--- src/rtl/mfcc_pkg.sv ---
// mfcc_pkg
// Constants and state encoding shared by the MFCC feature-memory readers
// and writers.
//   ADDR_WIDTH_14   : feature memory address width, {frame[6:0], col[6:0]}
//   DATA_WIDTH      : feature word width (IEEE-754 single)
//   FEAT_GROUPS     : static, delta, delta-2nd
//   EDGE_FRAMES_DEF : frames dropped at each utterance end (delta-2nd undefined)
package mfcc_pkg;

    localparam int ADDR_WIDTH_14   = 14;
    localparam int DATA_WIDTH      = 32;
    localparam int FEAT_GROUPS     = 3;
    localparam int EDGE_FRAMES_DEF = 4;
    localparam int FRAME_WIDTH     = 7;
    localparam int COL_WIDTH       = 7;

    typedef enum logic [1:0] {
        ST_IDLE  = 2'd0,
        ST_RUN   = 2'd1,
        ST_DRAIN = 2'd2,
        ST_DONE  = 2'd3
    } rd_state_t;

endpackage

--- src/rtl/feature_skid_fifo.sv ---
// feature_skid_fifo
// Two-entry FIFO used as the output buffer of a valid/ready stream.
// A push and a pop in the same cycle are accepted even when full, because
// the pop frees the slot the push writes into.
//   clk, rst   : clock, asynchronous active-high reset
//   push       : write push_data (dropped only if full and not popping)
//   push_data  : entry to write
//   pop        : remove the head entry (ignored when empty)
//   pop_data   : current head entry
//   full/empty : occupancy flags
module feature_skid_fifo #(
    parameter int WIDTH = 34
) (
    input  logic             clk,
    input  logic             rst,
    input  logic             push,
    input  logic [WIDTH-1:0] push_data,
    input  logic             pop,
    output logic [WIDTH-1:0] pop_data,
    output logic             full,
    output logic             empty
);

    logic [WIDTH-1:0] mem_reg [2];
    logic             wr_ptr_reg;
    logic             rd_ptr_reg;
    logic [1:0]       count_reg;
    logic             do_push;
    logic             do_pop;

    assign full     = (count_reg == 2'd2);
    assign empty    = (count_reg == 2'd0);
    assign do_pop   = pop && !empty;
    assign do_push  = push && (!full || do_pop);
    assign pop_data = mem_reg[rd_ptr_reg];

    for (genvar gi = 0; gi < 2; gi++) begin : g_entry
        always_ff @(posedge clk or posedge rst) begin
            if (rst) begin
                mem_reg[gi] <= '0;
            end else if (do_push && (wr_ptr_reg == 1'(gi))) begin
                mem_reg[gi] <= push_data;
            end
        end
    end

    always_ff @(posedge clk or posedge rst) begin
        if (rst) begin
            wr_ptr_reg <= 1'b0;
            rd_ptr_reg <= 1'b0;
            count_reg  <= 2'd0;
        end else begin
            if (do_push) begin
                wr_ptr_reg <= ~wr_ptr_reg;
            end
            if (do_pop) begin
                rd_ptr_reg <= ~rd_ptr_reg;
            end
            case ({do_push, do_pop})
                2'b10:   count_reg <= count_reg + 2'd1;
                2'b01:   count_reg <= count_reg - 2'd1;
                default: count_reg <= count_reg;
            endcase
        end
    end

endmodule

--- src/rtl/feature_stream_reader.sv ---
// feature_stream_reader
// Drains the finished MFCC feature memory as a valid/ready word stream.
// Frames EDGE_FRAMES .. frame_num-1-EDGE_FRAMES are read in frame-major
// order; per frame the static, delta and delta-2nd groups of cep_num
// words each are emitted, group g occupying columns g*(cep_num+1)+c.
//   clk, rst        : clock, asynchronous active-high reset
//   start           : one-cycle pulse, begin readout (ignored unless idle)
//   frame_num       : frames in the utterance
//   cep_num         : coefficients per group (1..41)
//   mem_rd_en/addr  : feature memory read port, data returns next cycle
//   mem_rd_data     : read data
//   out_data/valid  : stream word, held until out_ready
//   out_ready       : sink acceptance
//   out_last_vec    : last word of a frame vector
//   out_last_frame  : last word of the stream
//   busy            : readout in progress
//   done            : one-cycle completion pulse
module feature_stream_reader
    import mfcc_pkg::*;
#(
    parameter int EDGE_FRAMES = EDGE_FRAMES_DEF
) (
    input  logic                     clk,
    input  logic                     rst,
    input  logic                     start,
    input  logic [6:0]               frame_num,
    input  logic [6:0]               cep_num,
    output logic                     mem_rd_en,
    output logic [ADDR_WIDTH_14-1:0] mem_rd_addr,
    input  logic [DATA_WIDTH-1:0]    mem_rd_data,
    output logic [DATA_WIDTH-1:0]    out_data,
    output logic                     out_valid,
    input  logic                     out_ready,
    output logic                     out_last_vec,
    output logic                     out_last_frame,
    output logic                     busy,
    output logic                     done
);

    localparam logic [6:0] EDGE_7     = 7'(EDGE_FRAMES);
    localparam logic [6:0] MIN_FRAMES = 7'(2 * EDGE_FRAMES + 1);
    localparam logic [1:0] LAST_GROUP = 2'(FEAT_GROUPS - 1);

    rd_state_t              state_reg;
    logic [FRAME_WIDTH-1:0] frame_reg;
    logic [FRAME_WIDTH-1:0] last_frame_reg;
    logic [COL_WIDTH-1:0]   col_reg;
    logic [6:0]             c_reg;
    logic [1:0]             g_reg;
    logic [6:0]             cep_reg;
    logic                   inflight_reg;
    logic                   inflight_vec_reg;
    logic                   inflight_frm_reg;

    logic                   fifo_full;
    logic                   fifo_empty;
    logic [DATA_WIDTH+1:0]  fifo_head;
    logic                   pop;
    logic [1:0]             occ;
    logic [1:0]             occ_after;
    logic                   rd_en;
    logic                   last_c;
    logic                   last_g;
    logic                   last_f;
    logic                   empty_range;

    assign last_c      = (c_reg == cep_reg - 7'd1);
    assign last_g      = (g_reg == LAST_GROUP);
    assign last_f      = (frame_reg == last_frame_reg);
    assign empty_range = (frame_num < MIN_FRAMES) || (cep_num == 7'd0);

    // Occupancy counted after this cycle's pop, so a word leaving the FIFO
    // makes room for a new read in the same cycle: this is what sustains
    // one word per cycle with out_ready held high. The FIFO plus the single
    // read in flight can never exceed its two entries.
    assign pop       = out_valid && out_ready;
    assign occ       = fifo_full ? 2'd2 : (fifo_empty ? 2'd0 : 2'd1);
    assign occ_after = occ - {1'b0, pop} + {1'b0, inflight_reg};
    assign rd_en     = (state_reg == ST_RUN) && (occ_after < 2'd2);

    assign mem_rd_en   = rd_en;
    assign mem_rd_addr = {frame_reg, col_reg};

    always_ff @(posedge clk or posedge rst) begin
        if (rst) begin
            state_reg        <= ST_IDLE;
            frame_reg        <= '0;
            last_frame_reg   <= '0;
            col_reg          <= '0;
            c_reg            <= '0;
            g_reg            <= '0;
            cep_reg          <= '0;
            inflight_reg     <= 1'b0;
            inflight_vec_reg <= 1'b0;
            inflight_frm_reg <= 1'b0;
        end else begin
            // Last-word flags are decided at issue time and ride with the
            // returning data into the FIFO.
            inflight_reg     <= rd_en;
            inflight_vec_reg <= rd_en && last_c && last_g;
            inflight_frm_reg <= rd_en && last_c && last_g && last_f;

            unique case (state_reg)
                ST_IDLE: begin
                    if (start) begin
                        cep_reg        <= cep_num;
                        last_frame_reg <= frame_num - EDGE_7 - 7'd1;
                        frame_reg      <= EDGE_7;
                        col_reg        <= '0;
                        c_reg          <= '0;
                        g_reg          <= '0;
                        state_reg      <= empty_range ? ST_DONE : ST_RUN;
                    end
                end
                ST_RUN: begin
                    if (rd_en) begin
                        if (last_c) begin
                            c_reg <= '0;
                            if (last_g) begin
                                g_reg   <= '0;
                                col_reg <= '0;
                                if (last_f) begin
                                    state_reg <= ST_DRAIN;
                                end else begin
                                    frame_reg <= frame_reg + 7'd1;
                                end
                            end else begin
                                // Skip the unused column between groups:
                                // next base is this base + cep_num + 1.
                                g_reg   <= g_reg + 2'd1;
                                col_reg <= col_reg + 7'd2;
                            end
                        end else begin
                            c_reg   <= c_reg + 7'd1;
                            col_reg <= col_reg + 7'd1;
                        end
                    end
                end
                ST_DRAIN: begin
                    // Leave as the final word is accepted so done follows
                    // it by exactly one cycle.
                    if (!inflight_reg && (fifo_empty || (!fifo_full && pop))) begin
                        state_reg <= ST_DONE;
                    end
                end
                ST_DONE: begin
                    state_reg <= ST_IDLE;
                end
                default: begin
                    state_reg <= ST_IDLE;
                end
            endcase
        end
    end

    feature_skid_fifo #(
        .WIDTH(DATA_WIDTH + 2)
    ) u_fifo (
        .clk      (clk),
        .rst      (rst),
        .push     (inflight_reg),
        .push_data({inflight_frm_reg, inflight_vec_reg, mem_rd_data}),
        .pop      (pop),
        .pop_data (fifo_head),
        .full     (fifo_full),
        .empty    (fifo_empty)
    );

    assign out_valid      = !fifo_empty;
    assign out_data       = fifo_head[DATA_WIDTH-1:0];
    assign out_last_vec   = fifo_head[DATA_WIDTH] && out_valid;
    assign out_last_frame = fifo_head[DATA_WIDTH+1] && out_valid;
    assign busy           = (state_reg == ST_RUN) || (state_reg == ST_DRAIN);
    assign done           = (state_reg == ST_DONE);

endmodule
--- config.mk ---
export PLATFORM = asap7
export DESIGN_NAME = feature_stream_reader
export DESIGN_NICKNAME = d
export VERILOG_FILES = /design/src/rtl/mfcc_pkg.sv /design/src/rtl/feature_skid_fifo.sv /design/src/rtl/feature_stream_reader.sv
export SDC_FILE = /design/constraint.sdc
export NUM_CORES = 1
export LEC_CHECK = 0
export ABC_CLOCK_PERIOD_IN_PS = 370
export BUFFER_PORTS_ARGS = -buffer_cell BUFx4_ASAP7_75t_R
export CAP_MARGIN = 20
export CORE_ASPECT_RATIO = 0.75
export CORE_UTILIZATION = 35
export CORNER = TC
export CTS_BUF_LIST = BUFx8_ASAP7_75t_R
export CTS_CLUSTER_DIAMETER = 15
export DETAILED_ROUTE_END_ITERATION = 8
export HOLD_SLACK_MARGIN = 12.0
export SETUP_SLACK_MARGIN = 20.0
export SLEW_MARGIN = 25
export SYNTH_ARGS = -nofsm -noshare
export SYNTH_HDL_FRONTEND = slang
export SYNTH_SLANG_ARGS = --single-unit
--- constraint.sdc ---
# times in ps, capacitances in fF
create_clock -name clk -period 370 [get_ports clk]
set_input_delay 74 -clock clk [delete_from_list [all_inputs] [get_ports clk]]
set_output_delay 74 -clock clk [all_outputs]
set_load 1 [all_outputs]
==> metrics.md <==
| Metric | Value |
|---|---|
| Run status | `finished clean` |
| #FFs+latches synth | `114` |
| Post-synthesis instance total | `637` |
| Setup CP Type | `reg -> reg` |
| DR iter-0 viols | `126` |
| Leak Pwr | `89.64 nW` |
| CP Data Required Time | `413 ps` |
| Core Region | `256.5 µm²` |
| Initial core utilization | `0.3577` |
| Buf+Inv Stages, Crit Path | `1` |
| Yosys warnings | `1` |
| Worst-Margin Slew | `152.3 ps` |
| Top-count cell post-synth | `NAND2x1` |
| Fin crit period | `347.1 ps` |
| Synth unique cells | `34` |
| Via Count | `6318` |
| CTS Root Cell | `BUFx8` |
| Maximum fanout along the worst path | `15` |
| Clock Skews | `4.501 ps` |
| Max-Slew Margin vs Limit | `0.5241` |
| Yosys top cell by area | `DFFASRHQNx1` |
| Startpoint type of the worst setup path | `register` |
| Global route overflow | `0` |
| R2R Setup Slk | `23 ps` |
| Max stage delay cell, worst path | `DFFASRHQNx1` |
| IO Count | `102` |
| DRC | `0` |
| First-pass GRT wire length | `2.893 mm` |
| GP Congestion | `0.5440` |
| Max incr delay on CP | `68 ps` |
| Tightest Hold Check Type | `in -> reg` |
| Die W | `20.70 µm` |
| Die H | `16.02 µm` |
| Overall global routing resource usage | `0.06701` |
| Core Rows | `51` |
| Max-slew violation count | `0` |
| Largest net degree at the start of global routing | `59` |
| RSZ-0062 raised after global routing | `true` |
| Core Util, Final | `0.4508` |
| MaxCap Viol Count | `0` |
| Clock latency on the worst-skew pair | `64 ps` |
| Vias per Instance | `6.447` |
| I/O Buffers | `101` |
| Peak VDD IR | `5659 µV` |
| Placed insts | `941` |
| Period utilisation layout | `0.9381` |
| TNS Setup | `0 ps` |
| Share of cells above drive strength 1 | `0.3998` |
| Sequential cell area fraction in the yosys report | `0.4710` |
| Syn avg cell area | `0.1440 µm²` |
| Crit path to | `col_reg[2]` |
| Fin cells | `980` |
| H-tree depth | `4` |
| Antenna violation net count after detailed routing | `0` |
| Ys async rst share | `1.000` |
| Clk slew on worst S/H paths | `17 ps` |
| First-pass detailed-route iteration total | `3` |
| Area delta synth->final | `26.05%` |
| Critical path, cell by cell | `AND5x2, NOR3x1, OR4x1, OA211x2, BUFx6f, OR4x2, OA21x2, OAI21x1` |
| Power Density | `18020 nW/µm²` |
| Synth area leaders | `DFFASRHQNx1, OA21x2, NAND2x1` |
| Critical path capture point type | `register` |
| Routed length per instance | `1.810 µm` |
| Post-synth top cells | `NAND2x1, OA21x2, DFFASRHQNx1, INVx1, BUFx2` |
| CTS buffer count | `17` |
| Reg2reg start | `cep_reg[3]` |
| CTS tree | `done` |
| Max reg flops | `68` |
| CP top delay family | `simple AND/OR/NAND/NOR gates` |
| CP arrival | `390 ps` |
| Vias in the first global route | `5734` |
| Fin. Hold Viols | `0` |
| FMAX | `2881 MHz` |
| Post-synth top flop | `DFFASRHQNx1` |
| Reg2Reg Depth | `8` |
| Launch point of the worst path | `cep_reg[3]` |
| WHS | `27.51 ps` |
| Net count, final | `915` |
| CP Depth | `8` |
| Worst R2R End | `col_reg[2]` |
| Setup Viol. Count Final | `0` |
| Post-synth top area share | `0.4710` |
| Clk sink count | `114` |
| Bufs on Longest Clock Path | `2` |
| Synthesized area | `91.75 µm²` |
| HPWL Detailed | `1.248 mm` |
| Antenna diodes | `0` |
| Die area | `331.6 µm²` |
| Final WL | `1.774 mm` |
==> worst min-delay path by stage <==
stage,cells past startpoint,end,slack [ps],from
2_1_floorplan,1,last_frame_reg[2],57,last_frame_reg[2]
3_3_place_gp,1,last_frame_reg[2],60,last_frame_reg[2]
3_5_place_dp,1,last_frame_reg[2],61,last_frame_reg[2]
4_1_cts,2,last_frame_reg[0],26,frame_num[0]
5_1_grt,2,last_frame_reg[0],24,frame_num[0]
6_report,2,last_frame_reg[0],28,frame_num[0]
==> cell usage in the layout (no fill, tap or decap), drive strengths merged, types with 7 or more instances in the layout <==
cell / Yosys / final
AND2: 12 / 12
AND3: 10 / 10
AND4: 7 / 7
AO21: 17 / 17
BUF: 34 / 148
DFFASRHQN: 114 / 114
INV: 68 / 79
NAND2: 130 / 130
NOR2: 12 / 12
OA21: 120 / 120
OA211: 8 / 8
OAI21: 15 / 15
OR2: 13 / 13
OR3: 16 / 16
OR4: 9 / 9
TIEHI: 1 / 114
XNOR2: 23 / 23
==> cells by family after synthesis <==
family,after synthesis,share of synthesized area
other,1,0.0004767
AOI/OAI and AO/OA,175,0.1997
DFF,114,0.4710
xor gates and xnor gates,27,0.04735
and+or+nand+nor,218,0.2193
buffers and inverters,102,0.06213
==> layer usage <==
metal / track usage / vias to the layer above / wire, µm
M3: 0.1075 / 287 / 728
M4: 0.02678 / 55 / 151
M6: 0 / 0 / 0
M5: 0.01636 / 0 / 47
M2: 0.1823 / 3542 / 846
M1: - / 2434 / -
M7: 0 / - / 0
==> stage by stage <==
step | power (mW) | worst slack [ps] | area (µm²)
after floorplan | 1.475 | 22.55 | 96.71
after global placement | 1.717 | 23.52 | 109.6
after detailed placement | 1.720 | 19.65 | 109.6
after CTS | 2.097 | 17.53 | 115.3
after global routing | 2.173 | 17.46 | 115.6
final | 2.084 | 22.90 | 115.6
==> power by group <==
part           switching, mW  total, mW  internal, mW
registers              0.125      0.686         0.560
clock network          0.182      0.371         0.189
logic                  0.447       1.03         0.580
==> repair_timing <==
action                     CTS  global route
cloned                       0             0
setup buffers                4             3
resized for setup            1             3
hold buffers                 0             0
setup endpoints to repair    2            13
pin swaps                    1             3
==> worst reg2reg max path: cells and delay by family (launching register included) <==
kind | cells | stage delay, ps
and+or+nand+nor | 4 | 160
DFF | 1 | 68
AOI/OAI and AO/OA | 3 | 74
buffers and inverters | 1 | 26
==> final cells by class <==
type                            instances  area (µm²)
Tap cell                              102       2.974
Timing Repair Buffer                  130       13.37
Clock inverter                         14       2.129
Clock buffer                           18       3.149
Sequential cell                       114       43.22
Inverter                               68       3.033
Multi-Input combinational cell        420       42.79
Tie cell                              114       4.986
Fill cell                            1359       140.9
Power figures use the tool's default switching activity.
